==> src/rtl/decoder_strobe_n_pkg.sv <==
// decoder_pkg: strobe modes, FSM states and the hold-counter width helper
// shared by the strobe decoder and its counter.
`default_nettype none

package decoder_pkg;

  typedef enum logic [1:0] {
    MODE_PULSE   = 2'd0,
    MODE_STRETCH = 2'd1,
    MODE_LATCH   = 2'd2
  } strobe_mode_t;

  typedef enum logic [0:0] {
    IDLE   = 1'b0,
    ACTIVE = 1'b1
  } state_t;

  // The counter must hold HOLD-1; sized on HOLD+1 so HOLD=1 still gets one bit.
  function automatic int hold_cnt_width(input int hold);
    return (hold < 1) ? 1 : $clog2(hold + 1);
  endfunction

endpackage

`default_nettype wire

==> src/rtl/decoder_strobe_n_hold_counter.sv <==
// strobe_hold_counter: loadable down-counter that parks at zero;
// flags zero so the strobe FSM knows the stretch has run out.
`default_nettype none

module strobe_hold_counter #(
  parameter int W = 3
) (
  input  logic         clk,
  input  logic         rst,
  input  logic         load_i,
  input  logic [W-1:0] load_value_i,
  input  logic         clear_i,
  output logic         zero_o
);

  logic [W-1:0] cnt_q;
  logic [W-1:0] cnt_d;

  always_comb begin
    cnt_d = cnt_q;
    if (load_i) begin
      cnt_d = load_value_i;
    end else if (clear_i) begin
      cnt_d = '0;
    end else if (cnt_q != '0) begin
      cnt_d = cnt_q - 1'b1;
    end
  end

  always_ff @(posedge clk or posedge rst) begin
    if (rst) begin
      cnt_q <= '0;
    end else begin
      cnt_q <= cnt_d;
    end
  end

  assign zero_o = (cnt_q == '0);

endmodule

`default_nettype wire

==> src/rtl/decoder_strobe_n.sv <==
// decoder_strobe_n: handshaked N-to-NUM_OUT decoder driving a registered one-hot
// strobe (pulse, counted stretch or latched level) with out-of-range error pulse.
`default_nettype none

module decoder_strobe_n
  import decoder_pkg::*;
#(
  parameter int           N       = 3,
  parameter int           NUM_OUT = 2 ** N,
  parameter strobe_mode_t MODE    = MODE_PULSE,
  parameter int           HOLD    = 4
) (
  input  logic               clk,
  input  logic               rst,
  input  logic               in_valid,
  output logic               in_ready,
  input  logic [N-1:0]       code,
  input  logic               enabler,
  input  logic               clear,
  output logic [NUM_OUT-1:0] o,
  output logic               o_valid,
  output logic               busy,
  output logic               err
);

  localparam int           CW        = hold_cnt_width(HOLD);
  localparam logic [N:0]   NUM_OUT_C = (N + 1)'(NUM_OUT);
  localparam logic [CW-1:0] HOLD_LD  = CW'(HOLD - 1);

  if (NUM_OUT < 1 || NUM_OUT > 2 ** N) begin : g_bad_num_out
    $error("decoder_strobe_n: NUM_OUT must be in 1..2**N");
  end
  if (HOLD < 1) begin : g_bad_hold
    $error("decoder_strobe_n: HOLD must be at least 1");
  end

  state_t             state_q, state_d;
  logic [NUM_OUT-1:0] o_q, o_d;
  logic               err_q, err_d;

  logic               w_accept;
  logic               w_in_range;
  logic               w_hit;
  logic               w_cnt_zero;
  logic [NUM_OUT-1:0] w_onehot;

  for (genvar i = 0; i < NUM_OUT; i++) begin : g_onehot
    assign w_onehot[i] = ({1'b0, code} == (N + 1)'(i));
  end

  assign in_ready   = !rst && (state_q == IDLE || MODE == MODE_PULSE);
  assign w_accept   = in_valid && in_ready;
  assign w_in_range = ({1'b0, code} < NUM_OUT_C);
  assign w_hit      = w_accept && enabler && w_in_range;

  // Only the stretch mode needs a counter; other modes never see it expire.
  if (MODE == MODE_STRETCH) begin : g_stretch
    strobe_hold_counter #(
      .W (CW)
    ) u_hold (
      .clk          (clk),
      .rst          (rst),
      .load_i       (w_hit),
      .load_value_i (HOLD_LD),
      .clear_i      (clear && (state_q == ACTIVE)),
      .zero_o       (w_cnt_zero)
    );
  end else begin : g_no_stretch
    assign w_cnt_zero = 1'b1;
  end

  always_comb begin
    state_d = state_q;
    o_d     = o_q;
    err_d   = w_accept && enabler && !w_in_range;
    unique case (state_q)
      IDLE: begin
        if (w_hit) begin
          state_d = ACTIVE;
          o_d     = w_onehot;
        end
      end
      ACTIVE: begin
        if (MODE == MODE_PULSE) begin
          // A new hit overrides clear and keeps strobes back-to-back.
          if (w_hit) begin
            o_d = w_onehot;
          end else begin
            state_d = IDLE;
            o_d     = '0;
          end
        end else if (clear || (MODE == MODE_STRETCH && w_cnt_zero)) begin
          state_d = IDLE;
          o_d     = '0;
        end
      end
      default: begin
        state_d = IDLE;
        o_d     = '0;
      end
    endcase
  end

  always_ff @(posedge clk or posedge rst) begin
    if (rst) begin
      state_q <= IDLE;
      o_q     <= '0;
      err_q   <= 1'b0;
    end else begin
      state_q <= state_d;
      o_q     <= o_d;
      err_q   <= err_d;
    end
  end

  assign o       = o_q;
  assign o_valid = |o_q;
  assign busy    = (MODE != MODE_PULSE) && (state_q == ACTIVE);
  assign err     = err_q;

endmodule

`default_nettype wire

==> config.mk <==
export PLATFORM = ihp-sg13g2
export DESIGN_NAME = decoder_strobe_n
export DESIGN_NICKNAME = d
export VERILOG_FILES = /design/src/rtl/decoder_strobe_n_pkg.sv /design/src/rtl/decoder_strobe_n_hold_counter.sv /design/src/rtl/decoder_strobe_n.sv
export SDC_FILE = /design/constraint.sdc
export NUM_CORES = 1
export LEC_CHECK = 0
export BUFFER_PORTS_ARGS = -buffer_cell sg13g2_buf_4
export CAP_MARGIN = 20
export CORE_AREA = 18 18 81 84
export CTS_CLUSTER_DIAMETER = 80
export DETAILED_ROUTE_END_ITERATION = 16
export DIE_AREA = 0 0 99 102
export GPL_ROUTABILITY_DRIVEN = 0
export SETUP_SLACK_MARGIN = 0.5
export SYNTH_ARGS = -nofsm -noshare
export SYNTH_HDL_FRONTEND = slang
export SYNTH_HIERARCHICAL = 1
export SYNTH_SLANG_ARGS = --single-unit
==> constraint.sdc <==
create_clock -name clk -period 0.8 [get_ports clk]
set_input_delay 0.04 -clock clk [delete_from_list [all_inputs] [get_ports clk]]
set_output_delay 0.04 -clock clk [all_outputs]
set_load 0.02 [all_outputs]
==> ihp-sg13g2_excerpts/config.mk <==
# Excerpt of ihp-sg13g2/config.mk
# A value set with ?= is a default, which the design's own settings replace.
export DONT_USE_CELLS += \
sg13g2_lgcp_1 \
sg13g2_sighold \
sg13g2_slgcp_1 \
sg13g2_dfrbp_2
export MIN_ROUTING_LAYER    ?= Metal2
export MAX_ROUTING_LAYER    ?= Metal5
==> ihp-sg13g2_excerpts/tech.lef <==
# Excerpt of ihp-sg13g2/lef/sg13g2_tech.lef
LAYER Metal1
  TYPE ROUTING ;
  DIRECTION HORIZONTAL ;
  PITCH 0.42 ;
  WIDTH 0.16 ;
END Metal1
LAYER Metal2
  TYPE ROUTING ;
  DIRECTION VERTICAL ;
  PITCH 0.48 ;
  WIDTH 0.20 ;
END Metal2
LAYER Metal3
  TYPE ROUTING ;
  DIRECTION HORIZONTAL ;
  PITCH 0.42 ;
  WIDTH 0.20 ;
END Metal3
LAYER Metal4
  TYPE ROUTING ;
  DIRECTION VERTICAL ;
  PITCH 0.48 ;
  WIDTH 0.20 ;
END Metal4
LAYER Metal5
  TYPE ROUTING ;
  DIRECTION HORIZONTAL ;
  PITCH 0.42 ;
  WIDTH 0.20 ;
END Metal5
# Excerpt of ihp-sg13g2/lef/sg13g2_stdcell.lef
SITE CoreSite
  CLASS CORE ;
  SIZE 0.48 BY 3.78 ;
END CoreSite
==> ihp-sg13g2_excerpts/setRC.tcl <==
# Excerpt of ihp-sg13g2/setRC.tcl
# kohm/um and pF/um, for estimates until the routed wires are extracted.
set_layer_rc -layer Metal2 -resistance 2.53519E-03 -capacitance 1.69121E-04
set_layer_rc -layer Metal3 -resistance 1.54329E-03 -capacitance 1.82832E-04
set_layer_rc -layer Metal4 -resistance 6.31424E-04 -capacitance 1.66454E-04
set_layer_rc -layer Metal5 -resistance 6.84051E-04 -capacitance 8.57431E-05
set_wire_rc -signal -resistance 2.07259E-03 -capacitance 1.73072E-04
set_wire_rc -clock -resistance 2.48603E-03 -capacitance 1.44812E-04
==> ihp-sg13g2_excerpts/cells.lib <==
/* An excerpt, not the whole library; the values are those that the flow read. It holds, for a
   selection of cell families, the type with the most instances after synthesis (run 1). It also
   covers part of the worst setup path after layout (run 1). Some of that path's arcs have their
   delay table, in full. Other cells, attributes and tables are omitted. */
/* ihp-sg13g2/lib/sg13g2_stdcell_typ_1p20V_25C.lib */
library (sg13g2_stdcell_typ_1p20V_25C) {
  delay_model : table_lookup;
  capacitive_load_unit (1,pf);
  leakage_power_unit : "1pW";
  time_unit : "1ns";
  voltage_unit : "1V";
  nom_temperature : 25;
  nom_voltage : 1.2;
  operating_conditions (sg13g2_stdcell_typ_1p20V_25C) {
    process : 1;
    temperature : 25;
    voltage : 1.2;
  }
  lu_table_template (TIMING_DELAY_7x7ds1) {
    variable_1 : input_net_transition;
    variable_2 : total_output_net_capacitance;
  }
  cell (sg13g2_buf_4) {
    area : 14.5152;
    pin (X) {
      direction : "output";
      function : "A";
      timing () {
        related_pin : "A";
        timing_sense : positive_unate;
        timing_type : combinational;
        cell_fall (TIMING_DELAY_7x7ds1) {
          index_1 ("0.0186, 0.0966, 0.174, 0.3294, 0.6408, 1.263, 2.5074");
          index_2 ("0.001, 0.0936, 0.156, 0.2592, 0.432, 0.72, 1.2");
          values ( \
            "0.0624446, 0.126646, 0.162059, 0.219971, 0.3164, 0.47678, 0.744084", \
            "0.0998451, 0.165055, 0.200625, 0.258456, 0.354944, 0.515315, 0.782426", \
            "0.124525, 0.191821, 0.227359, 0.285247, 0.381483, 0.541902, 0.809068", \
            "0.159644, 0.231784, 0.267445, 0.325087, 0.421314, 0.581694, 0.848629", \
            "0.206049, 0.287523, 0.324136, 0.381138, 0.476863, 0.636349, 0.903047", \
            "0.260422, 0.356317, 0.393672, 0.451581, 0.546171, 0.704788, 0.970741", \
            "0.316414, 0.433542, 0.476436, 0.536923, 0.632485, 0.792146, 1.05667" \
          );
        }
      }
    }
    pin (A) {
      direction : "input";
      capacitance : 0.00370215;
    }
  }
  cell (sg13g2_dfrbpq_1) {
    area : 48.9888;
    cell_leakage_power : 510.516;
    pin (Q) {
      direction : "output";
      function : "IQ";
    }
    pin (CLK) {
      direction : "input";
      capacitance : 0.00276968;
    }
    pin (D) {
      direction : "input";
      capacitance : 0.00141962;
    }
    pin (RESET_B) {
      direction : "input";
      capacitance : 0.00508666;
    }
    ff (IQ,IQN) {
      clear : "RESET_B'";
      clocked_on : "CLK";
      next_state : "D";
    }
  }
  cell (sg13g2_dfrbpq_2) {
    area : 50.8032;
    pin (Q) {
      direction : "output";
      function : "IQ";
      timing () {
        related_pin : "CLK";
        timing_sense : non_unate;
        timing_type : rising_edge;
        cell_fall (TIMING_DELAY_7x7ds1) {
          index_1 ("0.0186, 0.0966, 0.174, 0.3294, 0.6408, 1.263, 2.5074");
          index_2 ("0.001, 0.0468, 0.078, 0.1296, 0.216, 0.36, 0.6");
          values ( \
            "0.166796, 0.229169, 0.264228, 0.321604, 0.417295, 0.576601, 0.841756", \
            "0.204373, 0.266674, 0.301771, 0.359087, 0.454836, 0.614001, 0.879566", \
            "0.229688, 0.291984, 0.327085, 0.384473, 0.480137, 0.639458, 0.904642", \
            "0.266348, 0.328652, 0.363775, 0.42114, 0.516847, 0.676008, 0.941281", \
            "0.317347, 0.379652, 0.414753, 0.472102, 0.567793, 0.727, 0.992259", \
            "0.386113, 0.448498, 0.483598, 0.540978, 0.636648, 0.795895, 1.06114", \
            "0.47277, 0.535037, 0.570129, 0.627507, 0.723248, 0.882508, 1.14765" \
          );
        }
      }
    }
    pin (CLK) {
      direction : "input";
      capacitance : 0.00277906;
    }
    pin (D) {
      direction : "input";
      capacitance : 0.00142328;
    }
    pin (RESET_B) {
      direction : "input";
      capacitance : 0.00513072;
    }
    ff (IQ,IQN) {
      clear : "RESET_B'";
      clocked_on : "CLK";
      next_state : "D";
    }
  }
  cell (sg13g2_inv_1) {
    area : 5.4432;
    cell_leakage_power : 63.0032;
    pin (Y) {
      direction : "output";
      function : "!(A)";
    }
    pin (A) {
      direction : "input";
      capacitance : 0.00286745;
    }
  }
  cell (sg13g2_nand2_2) {
    area : 10.8864;
    pin (Y) {
      direction : "output";
      function : "!(A*B)";
      timing () {
        related_pin : "B";
        timing_sense : negative_unate;
        timing_type : combinational;
        cell_fall (TIMING_DELAY_7x7ds1) {
          index_1 ("0.0186, 0.0966, 0.174, 0.3294, 0.6408, 1.263, 2.5074");
          index_2 ("0.001, 0.0468, 0.078, 0.1296, 0.216, 0.36, 0.6");
          values ( \
            "0.0335398, 0.133185, 0.199677, 0.309473, 0.493418, 0.799786, 1.31017", \
            "0.0573555, 0.170153, 0.237361, 0.347459, 0.53152, 0.838136, 1.34871", \
            "0.0707263, 0.201703, 0.271956, 0.383336, 0.567648, 0.874229, 1.38559", \
            "0.0874377, 0.253501, 0.332187, 0.450887, 0.638709, 0.946017, 1.45676", \
            "0.109149, 0.33448, 0.431088, 0.567201, 0.771483, 1.08904, 1.60204", \
            "0.141235, 0.454795, 0.580609, 0.752435, 0.993675, 1.34648, 1.8855", \
            "0.190172, 0.620193, 0.797667, 1.02807, 1.33693, 1.76615, 2.37824" \
          );
        }
      }
    }
    pin (A) {
      direction : "input";
      capacitance : 0.00559162;
    }
    pin (B) {
      direction : "input";
      capacitance : 0.00571313;
    }
  }
  cell (sg13g2_nand3b_1) {
    area : 12.7008;
    cell_leakage_power : 134.524;
    pin (Y) {
      direction : "output";
      function : "!(!A_N*B*C)";
    }
    pin (A_N) {
      direction : "input";
      capacitance : 0.00222256;
    }
    pin (B) {
      direction : "input";
      capacitance : 0.00297309;
    }
    pin (C) {
      direction : "input";
      capacitance : 0.00298984;
    }
  }
  cell (sg13g2_nor4_1) {
    area : 10.8864;
    cell_leakage_power : 99.7618;
    pin (Y) {
      direction : "output";
      function : "!(A+B+C+D)";
    }
    pin (A) {
      direction : "input";
      capacitance : 0.00298675;
    }
    pin (B) {
      direction : "input";
      capacitance : 0.003003;
    }
    pin (C) {
      direction : "input";
      capacitance : 0.00297233;
    }
    pin (D) {
      direction : "input";
      capacitance : 0.00283259;
    }
  }
  cell (sg13g2_o21ai_1) {
    area : 9.072;
    cell_leakage_power : 126.64;
    pin (Y) {
      direction : "output";
      function : "!((A1+A2)*B1)";
    }
    pin (A1) {
      direction : "input";
      capacitance : 0.00337155;
    }
    pin (A2) {
      direction : "input";
      capacitance : 0.0033406;
    }
    pin (B1) {
      direction : "input";
      capacitance : 0.00320963;
    }
  }
}
After elaboration in Yosys (flattened, before gate mapping)
Index checks and enable logic that the tools add are counted.
{ "totals": {"latch_bits": 0, "wordCells": 20, "ramBits": 0, "regBits": 9, "mem_count": 0, "output_inout_bits": 12, "romBits": 0, "in_bits": 8} }
{ "classes": {"eq_ne": 8, "multipliers": 0, "bitwise_logic": 1, "addsub": 0, "order_cmp": 0, "reduce_logical": 5, "shifts": 0, "div": 0, "n_mux": 4} }
{ "ops": {"columns": ["op", "n"], "rows": [
  ["$mux W8", 2],
  ["$pmux W8 S2", 1],
  ["$eq A3 B3 Y1 const B", 4],
  ["$reduce_or A8 Y1", 1],
  ["$eq A3 B2 Y1 const B", 2],
  ["$eq A3 B1 Y1 const B", 1],
  ["$logic_not A3 Y1", 1],
  ["$logic_and A1 B1 Y1", 2],
  ["$ne A2 B1 Y1 const B", 1],
  ["$logic_not A1 Y1", 1],
  ["$mux W1", 1],
  ["$not A1 Y1", 1]
]} }

Longest topological paths before layout
Gate-level depths: netlist (run 1).
{ "depth": {"word_depth": 5, "depth_mapped": 5} }

Worst setup path after synthesis (run 1)
No wires, ideal clock.
{ "synth_timing": {"kind": "register to output", "start": "reg o_q[0] (netlist: o[0])", "end": "out o_valid", "arrival_time_ns": 0.527, "path_stages_with_launch": 3, "required_time_ns": 0.760, "setup_slack_ns": 0.233, "path_cell_list": "dfrbpq_1 -> nor4_1 -> nand2_1"} }
{ "synth_via": {"elab_chain_cells": 1} }
{ "synth_lines": {"columns": ["item", "line_no", "rtl"], "rows": [
  ["from (decl)", "decoder_strobe_n.sv:38", "logic [NUM_OUT-1:0] o_q, o_d;"],
  ["from (signal assigned)", "decoder_strobe_n.sv:107", "o_q <= '0;"],
  ["from (signal assigned)", "decoder_strobe_n.sv:111", "o_q <= o_d;"],
  ["$reduce_or A8 Y1", "decoder_strobe_n.sv:117", "assign o_valid = |o_q;"],
  ["to (decl)", "decoder_strobe_n.sv:21", "output logic o_valid,"]
]} }
Every way passes these cells.

Worst setup path in the final report (run 1)
Ends and elaborated chain as after synthesis.

Cells and area after synthesis (run 1), for the excerpt's cell types
{ "synth_cell_usage": {"columns": ["lib_cell", "n", "total_area_um2"], "rows": [
  ["nand3b_1", 10, 127.0],
  ["dfrbpq_1", 9, 440.9],
  ["nor4_1", 5, 54.4],
  ["o21ai_1", 5, 45.4],
  ["inv_1", 4, 21.8],
  ["buf_4", 1, 14.5],
  ["other types (6)", 12, 116.1],
  ["total", 46, 820.1]
]} }

Worst setup path after layout (run 1), arc by arc
Loads are pin plus wire capacitance. Wire resistance can move a delay away from a plain table lookup.
{ "layout_path_start": {"kind": "register to output", "launch_clock_arrival_ns": 0.1540} }
{ "layout_arcs": {"columns": ["lib_cell", "pins", "edge_in_out", "wire_delay_in_ns", "in_slew_ns", "load_cap_pF", "cell_delay_ns", "t_out_ns"], "rows": [
  ["dfrbpq_2", "CLK->Q", "rise->fall", 0.0000, 0.0511, 0.0123, 0.1978, 0.3518],
  ["nor4_2", "B->Y", "fall->rise", 0.0001, 0.0322, 0.0079, 0.1521, 0.5040],
  ["nand2_2", "B->Y", "rise->fall", 0.0001, 0.1257, 0.0046, 0.0718, 0.5759],
  ["buf_4", "A->X", "fall->fall", 0.0000, 0.0438, 0.0235, 0.0900, 0.6660]
]} }
{ "layout_capture": {"arrival_time_ns": 0.6664, "required_time_ns": 0.7600, "setup_slack_ns": 0.0936} }

==> impl_metrics.py, run 1 <==
metrics = {
    "run_status": {
        "status": "finished clean",
    },
    "die": {
        "rows": 17,
        "initial_core_util": 0.205,
        "nWellTaps": 0,
        "dieHeight_um": 102,
        "die_x_um": 99,
        "dieArea_mm2": 0.0101,
        "core-area_mm2": 0.00401,
        "io_pins": 20,
    },
    "power_and_ir_drop": {
        "ir_drop_uv": 9920,
        "combPwrFrac": 0.195,
        "leakagePower_nw": 179,
        "seqPwrFrac": 0.640,
        "pwr-share-clk": 0.165,
        "swShare": 0.181,
        "power_density_mw_per_mm2": 767,
        "intPower_uw": 836,
        "p_sw_uw": 185,
    },
    "sta": {
        "finalClockSkew_ps": 1.22,
        "slew_violations": 0,
        "hold_viol_final": 0,
        "max_freq_ghz": 1.42,
        "slew_headroom": 0.950,
        "min_period_over_period": 0.883,
        "period_minus_slack_ps": 706,
        "setup_viol": 0,
        "worstMarginPinSlew_ps": 126,
        "rsz0062_at_grt": "yes",
        "fin_tns_setup_ps": 0,
        "fanout_violations": 0,
    },
    "clocking": {
        "clk_latency_ps": 150,
        "cts_tree": "done",
        "cts_hold_buf": 0,
        "cts-root-buf": "buf_2",
        "cts_buffer_depth": 2,
        "cts_made_buffers": 3,
        "htreeDepth": 1,
        "clk_pin_slew_worst_paths_ps": 50,
        "clock-sinks": 9,
    },
    "grt": {
        "use_metal3": 0.0438,
        "use_metal4": 0,
        "antenna_found_initial": 0,
        "grt_usage": 0.0272,
        "grt.busiest_layer": "Metal2",
        "grt_pass1_vias": 453,
        "grt_pass1_wl_um": 2850,
        "grt_start_max_net_pins": 9,
        "grt_remaining_overflow": 0,
        "use_metal2": 0.0672,
    },
    "cells_and_area": {
        "diodes": 0,
        "ff_latch_area_um2": 457,
        "area_growth_pct": 62.2,
        "final_cells": 76,
        "multi_input_area_um2": 323,
        "nets": 85,
        "fillers": 271,
        "drive_above_1_share": 0.566,
    },
    "yosys": {
        "ys.flop_type": "dfrbpq_1",
        "synthCells": 46,
        "yosys.cell_types.count": 12,
        "yosys.area.top_type_share": 0.538,
        "synth_seq_cells": 9,
        "yosys-top-cells-count": "nand3b_1 (10), dfrbpq_1 (9), nor4_1 (5), o21ai_1 (5)",
        "synth_area_per_cell_um2": 17.8,
        "ys_warn_count": 3,
        "yosysSeqAreaShare": 0.538,
        "synth_area_leaders": "dfrbpq_1 (54%), nand3b_1 (15%), nor4_1 (6.6%)",
        "synth_area_leader_cell": "dfrbpq_1",
        "synth_area_um2": 820,
        "synth_most_common_cell": "nand3b_1",
    },
    "hold_path": {
        "min_path_cells": 3,
        "hold_end": "o[6]",
        "min_from": "code[2]",
        "min_path_type": "input port to flop",
    },
    "critical_path": {
        "cp_slowest_cell": "dfrbpq_2",
        "path_class": "flop to output port",
        "worstSetupStartpointType": "flop",
        "crit_path_end_kind": "output port",
        "crit-reg2reg-capture": "o[7]",
        "reg2reg_from": "o[7]",
        "crit_chain": "nor4_2 > nand2_2 > buf_4",
        "worstPathRequired_ps": 760,
        "r2r_setup_slack_ps": 190,
        "cp_max_fo": 2,
        "cp_slowest_stage_delay_ps": 200,
        "worstPathArrival_ps": 670,
        "rr_worst_depth": 4,
    },
    "placement": {
        "hpwl_um": 1290,
        "dp.cells": 62,
        "io_buffers": 16,
    },
    "route": {
        "dr.pass1.iters": 3,
        "drt_iter0_drc": 39,
        "drc": 0,
        "routedWlPerCell_um": 22.4,
        "routed_via_density": 5.30,
        "routed_wl_um": 1700,
        "drtAntennaViolNets": 0,
        "routed-via-count": 403,
    },
    "flow_run": {
        "drv_cap": 0,
    },
}
cell families after synthesis:
group                  count (synthesis)  synth area share
other                                  1           0.00885
buffers and inverters                  8            0.0907
AOI/OAI and AO/OA                      5            0.0553
and+or+nand+nor                       23             0.308
DFF                                    9             0.538
cell usage in the layout (no fill, tap or decap), drive strengths merged:
cell type	n
nand2	1
nand3	4
o21ai	5
nand3b	10
dfrbpq	9
nor4	5
inv	5
buf	32
nand2b	3
tielo	2
how the worst max path moves through the flow:
stage,cells past startpoint,startpoint,to,slack [ps]
finish,3,o[0],o_valid,90
detailed placement,5,rst,o[4],50
floorplan,4,rst,o[4],280
CTS,3,o[1],o_valid,80
global placement,5,rst,o[4],70
global route,3,o[3],o_valid,40
layout make-up:
type,instances,area share
clock buffer,3,0.0205
clock inverter,1,0.00409
inverter,4,0.0273
multi-input combinational,28,0.243
sequential,9,0.344
tie,2,0.0109
timing repair buffer,29,0.351
flip-flops by register name (all words and copies together) (netlist names):
| signal | flops |
|---|---|
| state_q | 1 |
| o | 8 |
power groups by stage:
| stage | registers (mW) | logic (mW) | clock network [mW] |
|---|---|---|---|
| 6_report | 0.653 | 0.199 | 0.168 |
| 5_1_grt | 0.653 | 0.216 | 0.190 |
| 4_1_cts | 0.652 | 0.190 | 0.172 |
| 3_5_place_dp | 0.659 | 0.147 | 0 |
| 3_3_place_gp | 0.659 | 0.145 | 0 |
| 2_1_floorplan | 0.667 | 0.0666 | 0 |
through the flow:
stage          area, µm²  power (mW)   util  setup WS (ps)  hold slack, ps
6_report            1330        1.02  0.332           93.6            83.5
5_1_grt             1330        1.06  0.332           41.9            81.3
4_1_cts             1270        1.01  0.317           83.6            78.3
3_5_place_dp        1060       0.806  0.264           53.9             246
3_3_place_gp        1060       0.804  0.264           73.4             242
2_1_floorplan        858       0.733      -            276             148
worst max-delay path: cells and delay by family, from the launching register on:
family / cells / cell delay, ps
buffers and inverters: 1 / 90
flip-flops: 1 / 200
AND/OR/NAND/NOR: 2 / 220
what timing repair did:
action | CTS | global route
resized for setup | 25 | 6
setup buffers | 7 | 3
setup endpoints to repair | 23 | 23
pin swaps | 3 | 1
layer usage:
metal   vias up  wire (µm)
Metal1      225          -
Metal4        0          8
Metal5        -          0
Metal2      176        882
Metal3        2        812
Note: power is estimated with default switching activity, not from simulation.
==> inputs of run 2 (changes only) <==
Settings changed: CTS_BUF_LIST from default to sg13g2_buf_4.
==> run 2 against run 1 <==
  * Setup slack worse by 20 ps
  * Worst hold slack worse by 8.4 ps
  * Final cell count is 3.9% lower
  * Largest power group unchanged
  * Power is 6.5% higher
  * Largest cell class is now registers
  * Core utilization is 0.091 points lower
  * Critical path type unchanged
  * Cell area is 0.27% lower
  * Via count is 0.50% higher
  * First-iteration DRC count is 7.7% higher
  * Sequential power is 0.8% higher
  * Clock power is 39% higher
==> impl_metrics.py, run 2 (synthesis gave the netlist of run 1 again) <==
metrics = {
    "sta": {
        "slew_violations": 0,
        "worstMarginPinSlew_ps": 135,
        "max_freq_ghz": 1.38,
        "fin_tns_setup_ps": 0,
        "hold_viol_final": 0,
        "slew_headroom": 0.946,
        "finalClockSkew_ps": 0.415,
        "min_period_over_period": 0.908,
        "setup_viol": 0,
        "period_minus_slack_ps": 726,
        "fin_hold_ws_ps": 75.2,
        "rsz0062_at_grt": "yes",
        "fanout_violations": 0,
    },
    "power_and_ir_drop": {
        "ir_drop_uv": 10600,
        "power_density_mw_per_mm2": 819,
        "leakagePower_nw": 179,
    },
    "grt": {
        "antenna_found_initial": 0,
        "grt_start_max_net_pins": 9,
        "grt_usage": 0.0271,
        "grt_pass1_vias": 441,
        "grt_remaining_overflow": 0,
        "grt_pass1_wl_um": 2810,
    },
    "critical_path": {
        "rr_worst_depth": 3,
        "crit_path_end_kind": "output port",
        "crit_start": "o[1]",
        "cp_max_fo": 3,
        "crit_end": "o_valid",
        "worstPathRequired_ps": 760,
        "cp_slowest_stage_delay_ps": 200,
        "cp_slowest_cell": "dfrbpq_2",
        "path_class": "flop to output port",
        "worstPathArrival_ps": 690,
        "crit_chain": "nor4_2 > nand2_2 > buf_4",
        "r2r_setup_slack_ps": 240,
        "crit-reg2reg-capture": "o[2]",
        "worstSetupStartpointType": "flop",
        "reg2reg_from": "o[2]",
    },
    "route": {
        "drc": 0,
        "wl_metal3_um": 819,
        "routedWlPerCell_um": 23.8,
        "routed-via-count": 405,
        "drtAntennaViolNets": 0,
        "wl_metal4_um": 0,
        "routed_via_density": 5.55,
        "dr.pass1.iters": 2,
        "metal2_length_um": 919,
        "drt_iter0_drc": 42,
        "routed_wl_um": 1740,
    },
    "cells_and_area": {
        "final_cell_mix": "buf_4 (13), buf_8 (11), nand3b_1 (10)",
        "drive_above_1_share": 0.562,
        "nets": 82,
        "diodes": 0,
        "area_growth_pct": 61.7,
        "largest_reg_flops": 8,
        "layout_commonest_cell": "buf_4",
        "fin_area_mm2": 0.00133,
        "final_cells": 73,
    },
    "placement": {
        "dp.cells": 62,
        "dpl_cell_area_mm2": 0.00106,
        "io_buffers": 16,
        "hpwl_um": 1290,
    },
    "flow_run": {
        "drv_cap": 0,
    },
    "clocking": {
        "htreeDepth": 1,
        "cts-root-buf": "buf_4",
        "cts_hold_buf": 0,
        "clk_pin_slew_worst_paths_ps": 40,
        "cts_tree": "done",
        "clock-sinks": 9,
        "cts_buffer_depth": 2,
        "clk_latency_ps": 160,
        "cts_made_buffers": 3,
    },
    "hold_path": {
        "min_path_cells": 3,
        "min_path_type": "input port to flop",
    },
    "die": {
        "io_pins": 20,
        "dieArea_mm2": 0.0101,
        "initial_core_util": 0.205,
        "core-area_mm2": 0.00401,
        "nWellTaps": 0,
        "dieHeight_um": 102,
        "die_x_um": 99,
        "rows": 17,
    },
    "run_status": {
        "status": "finished clean",
    },
}
## run 2: cell types whose count changed in the layout (fill, tap and decap cells not counted), sizes merged
cell,change
buf,-3
## run 2: how the worst min path moves through the flow
stage | start | endpoint | slack, ps
2_1_floorplan | code[2] | o[7] | 150
3_3_place_gp | code[2] | o[7] | 240
3_5_place_dp | code[2] | o[7] | 250
4_1_cts | code[2] | o[7] | 70
5_1_grt | code[0] | o[5] | 80
6_report | code[2] | o[7] | 80
## run 2: area by class of cell
| type | count | area, µm² |
|---|---|---|
| sequential | 9 | 457 |
| multi-input combinational | 28 | 323 |
| clock inverter | 1 | 5.44 |
| inverter | 4 | 36.3 |
| timing repair buffer | 26 | 446 |
| fill | 271 | 2680 |
| clock buffer | 3 | 43.5 |
| tie | 2 | 14.5 |
## run 2: critical path: cells and delay by family (launching register included)
family / cells / cell delay (ps)
buffers and inverters: 1 / 90
flip-flops: 1 / 200
AND/OR/NAND/NOR: 2 / 230
## run 2: stage by stage
step	power, mW	util	setup slack, ps
CTS	1.08	0.311	70.6
floorplan	0.733	-	276
global route	1.13	0.331	30.1
global placement	0.804	0.264	73.4
finish	1.09	0.331	73.5
detailed placement	0.806	0.264	53.9
## run 2: report_power, final
part | internal [mW] | switching (mW)
logic | 0.113 | 0.0813
clock network | 0.141 | 0.0934
registers | 0.644 | 0.0133
## run 2: timing repair
action | CTS | global route
endpoints found under the setup margin | 23 | 23
pin swaps | 3 | 2
setup buffers | 5 | 2
hold endpoints to repair | 0 | 0
gates resized for setup | 22 | 8
## run 2: routing by layer
| layer | part of all wire | vias to the layer above | GRT usage |
|---|---|---|---|
| Metal1 | - | 223 | - |
| Metal2 | 0.53 | 182 | 0.0682 |
| Metal3 | 0.47 | 0 | 0.0427 |
| Metal4 | 0 | 0 | 0 |
| Metal5 | 0 | - | 0 |
==> inputs of run 3 (changes only) <==
Settings changed: ABC_AREA from default to 1.
==> run 3 against run 2 <==
  * Setup slack gained 17 ps
  * Clock power is 2% higher
  * Critical path type unchanged
  * Die area is the same
  * First-iteration DRC count is 69% lower
  * Combinational power grew 30%
  * Sequential share of layout area is 1.6 points lower
  * Via count rose by 4.7%
  * Largest cell class unchanged
  * Cell area up 4.9%
  * Largest power group unchanged
==> impl_metrics.py, run 3 <==
metrics = {
    "grt": {
        "grt_start_max_net_pins": 9,
        "antenna_found_initial": 0,
        "grt.busiest_layer": "Metal2",
        "grt_pass1_wl_um": 2850,
        "grt_remaining_overflow": 0,
        "grt_pass1_vias": 489,
        "grt_usage": 0.0267,
        "use_metal3": 0.0446,
        "use_metal2": 0.0639,
        "use_metal4": 0,
    },
    "critical_path": {
        "path_class": "flop to output port",
        "crit_path_end_kind": "output port",
        "worstSetupStartpointType": "flop",
        "crit_chain": "nor4_2 > nand2_2 > buf_4",
        "cp_slowest_stage_delay_ps": 190,
        "rr_worst_depth": 5,
        "cp_slowest_cell": "dfrbpq_2",
        "r2r_setup_slack_ps": 170,
        "crit-reg2reg-capture": "o[1]",
        "reg2reg_from": "state_q",
        "worstPathArrival_ps": 670,
        "cp_max_fo": 2,
        "worstPathRequired_ps": 760,
    },
    "sta": {
        "slew_headroom": 0.950,
        "hold_viol_final": 0,
        "max_freq_ghz": 1.41,
        "rsz0062_at_grt": "yes",
        "fin_tns_setup_ps": 0,
        "worstMarginPinSlew_ps": 125,
        "fanout_violations": 0,
        "period_minus_slack_ps": 709,
        "finalClockSkew_ps": 1.56,
        "setup_slack_ps": 90.7,
        "setup_viol": 0,
        "slew_violations": 0,
        "min_period_over_period": 0.887,
    },
    "cells_and_area": {
        "nets": 97,
        "layout_commonest_cell": "nand2_1",
        "final_cell_mix": "nand2_1 (17), buf_4 (16), nand2_2 (12)",
        "drive_above_1_share": 0.659,
        "diodes": 0,
        "area_growth_pct": 69.7,
        "fillers": 274,
        "largest_reg_flops": 8,
    },
    "yosys": {
        "synth_area_leaders": "dfrbpq_1 (54%), nand2_1 (26%), a21oi_1 (4.4%)",
        "synth_area_um2": 820,
        "synth_area_per_cell_um2": 14.4,
        "yosys.cell_types.count": 12,
        "ys.flop_type": "dfrbpq_1",
        "synthCells": 57,
        "synth_most_common_cell": "nand2_1",
        "yosys.area.top_type_share": 0.538,
        "ys_warn_count": 3,
        "synth_seq_cells": 9,
        "synth_area_leader_cell": "dfrbpq_1",
        "yosys-top-cells-count": "nand2_1 (29), dfrbpq_1 (9), a21oi_1 (4), inv_1 (4)",
        "yosysSeqAreaShare": 0.538,
    },
    "die": {
        "core-area_mm2": 0.00401,
        "dieHeight_um": 102,
        "io_pins": 20,
        "rows": 17,
        "die_x_um": 99,
        "dieArea_mm2": 0.0101,
        "initial_core_util": 0.205,
        "nWellTaps": 0,
    },
    "power_and_ir_drop": {
        "leakagePower_nw": 173,
        "ir_drop_uv": 11700,
        "power_density_mw_per_mm2": 843,
    },
    "route": {
        "drtAntennaViolNets": 0,
        "dr.pass1.iters": 2,
        "routed-via-count": 424,
        "drc": 0,
        "drt_iter0_drc": 13,
        "routed_via_density": 4.82,
        "routed_wl_um": 1820,
        "routedWlPerCell_um": 20.7,
    },
    "hold_path": {
        "min_path_type": "input port to flop",
        "hold_end": "state_q",
        "min_path_cells": 3,
        "min_from": "in_valid",
    },
    "flow_run": {
        "drv_cap": 0,
    },
    "clocking": {
        "cts_made_buffers": 3,
        "cts-root-buf": "buf_4",
        "clock-sinks": 9,
        "htreeDepth": 1,
        "clk_latency_ps": 160,
        "cts_tree": "done",
        "cts_buffer_depth": 2,
        "clk_pin_slew_worst_paths_ps": 40,
    },
    "placement": {
        "io_buffers": 16,
        "preCtsSetupSlack_ps": 33.6,
    },
    "run_status": {
        "status": "finished clean",
    },
}
## run 3: how the worst max path moves through the flow
stage                     from  endpoint  slack, ps
after floorplan            rst      o[0]        150
after global placement     rst      o[2]         30
after detailed placement   rst      o[2]         30
after CTS                 o[5]   o_valid         80
after global routing      o[2]   o_valid         40
final                     o[2]   o_valid         90
## run 3: logic make-up after synthesis
logic type             share of synthesized area
buffers and inverters                     0.0664
AOI/OAI and AO/OA                         0.0796
and+or+nand+nor                            0.308
other                                    0.00885
DFF                                        0.538
## run 3: power by group
| group | switching, mW | total (mW) | internal [mW] |
|---|---|---|---|
| Clock | 0.0974 | 0.239 | 0.141 |
| Sequential | 0.0184 | 0.682 | 0.664 |
| Combinational | 0.117 | 0.253 | 0.136 |
## run 3: stage by stage
step | total power [mW] | util | cell area (µm²) | hold slack [ps] | std cells
floorplan | 0.775 | - | 876 | 104 | 58
global placement | 0.872 | 0.276 | 1110 | 220 | 74
detailed placement | 0.874 | 0.276 | 1110 | 222 | 74
CTS | 1.16 | 0.316 | 1270 | 45.8 | 82
global route | 1.23 | 0.347 | 1390 | 67.8 | 88
finish | 1.17 | 0.347 | 1390 | 59.0 | 88
## run 3: layout make-up
type | count | area [µm²] | share of cell area
repair buffers | 28 | 401 | 0.288
clock buffers | 3 | 43.5 | 0.0313
multi-input cells | 39 | 405 | 0.291
inverters | 6 | 65.3 | 0.0469
flip-flops and latches | 9 | 457 | 0.329
tie cells | 2 | 14.5 | 0.0104
clock inverters | 1 | 5.44 | 0.00391
## run 3: per-layer routing
metal / part of all wire / routed length (µm)
Metal4: 0.0055 / 10
Metal5: 0 / 0
Metal2: 0.55 / 1010
Metal3: 0.44 / 802
## run 3: critical path: cells and delay by family (launching register included)
kind | cells | cell delay (ps)
buffers and inverters | 1 | 90
flip-flops | 1 | 190
AND/OR/NAND/NOR | 2 | 220
## run 3: repair_timing
action,4_1_cts,5_1_grt
setup endpoints to repair,24,17
gates resized for setup,19,17
hold buffers,0,0
pin swaps,5,10
setup buffers,4,6
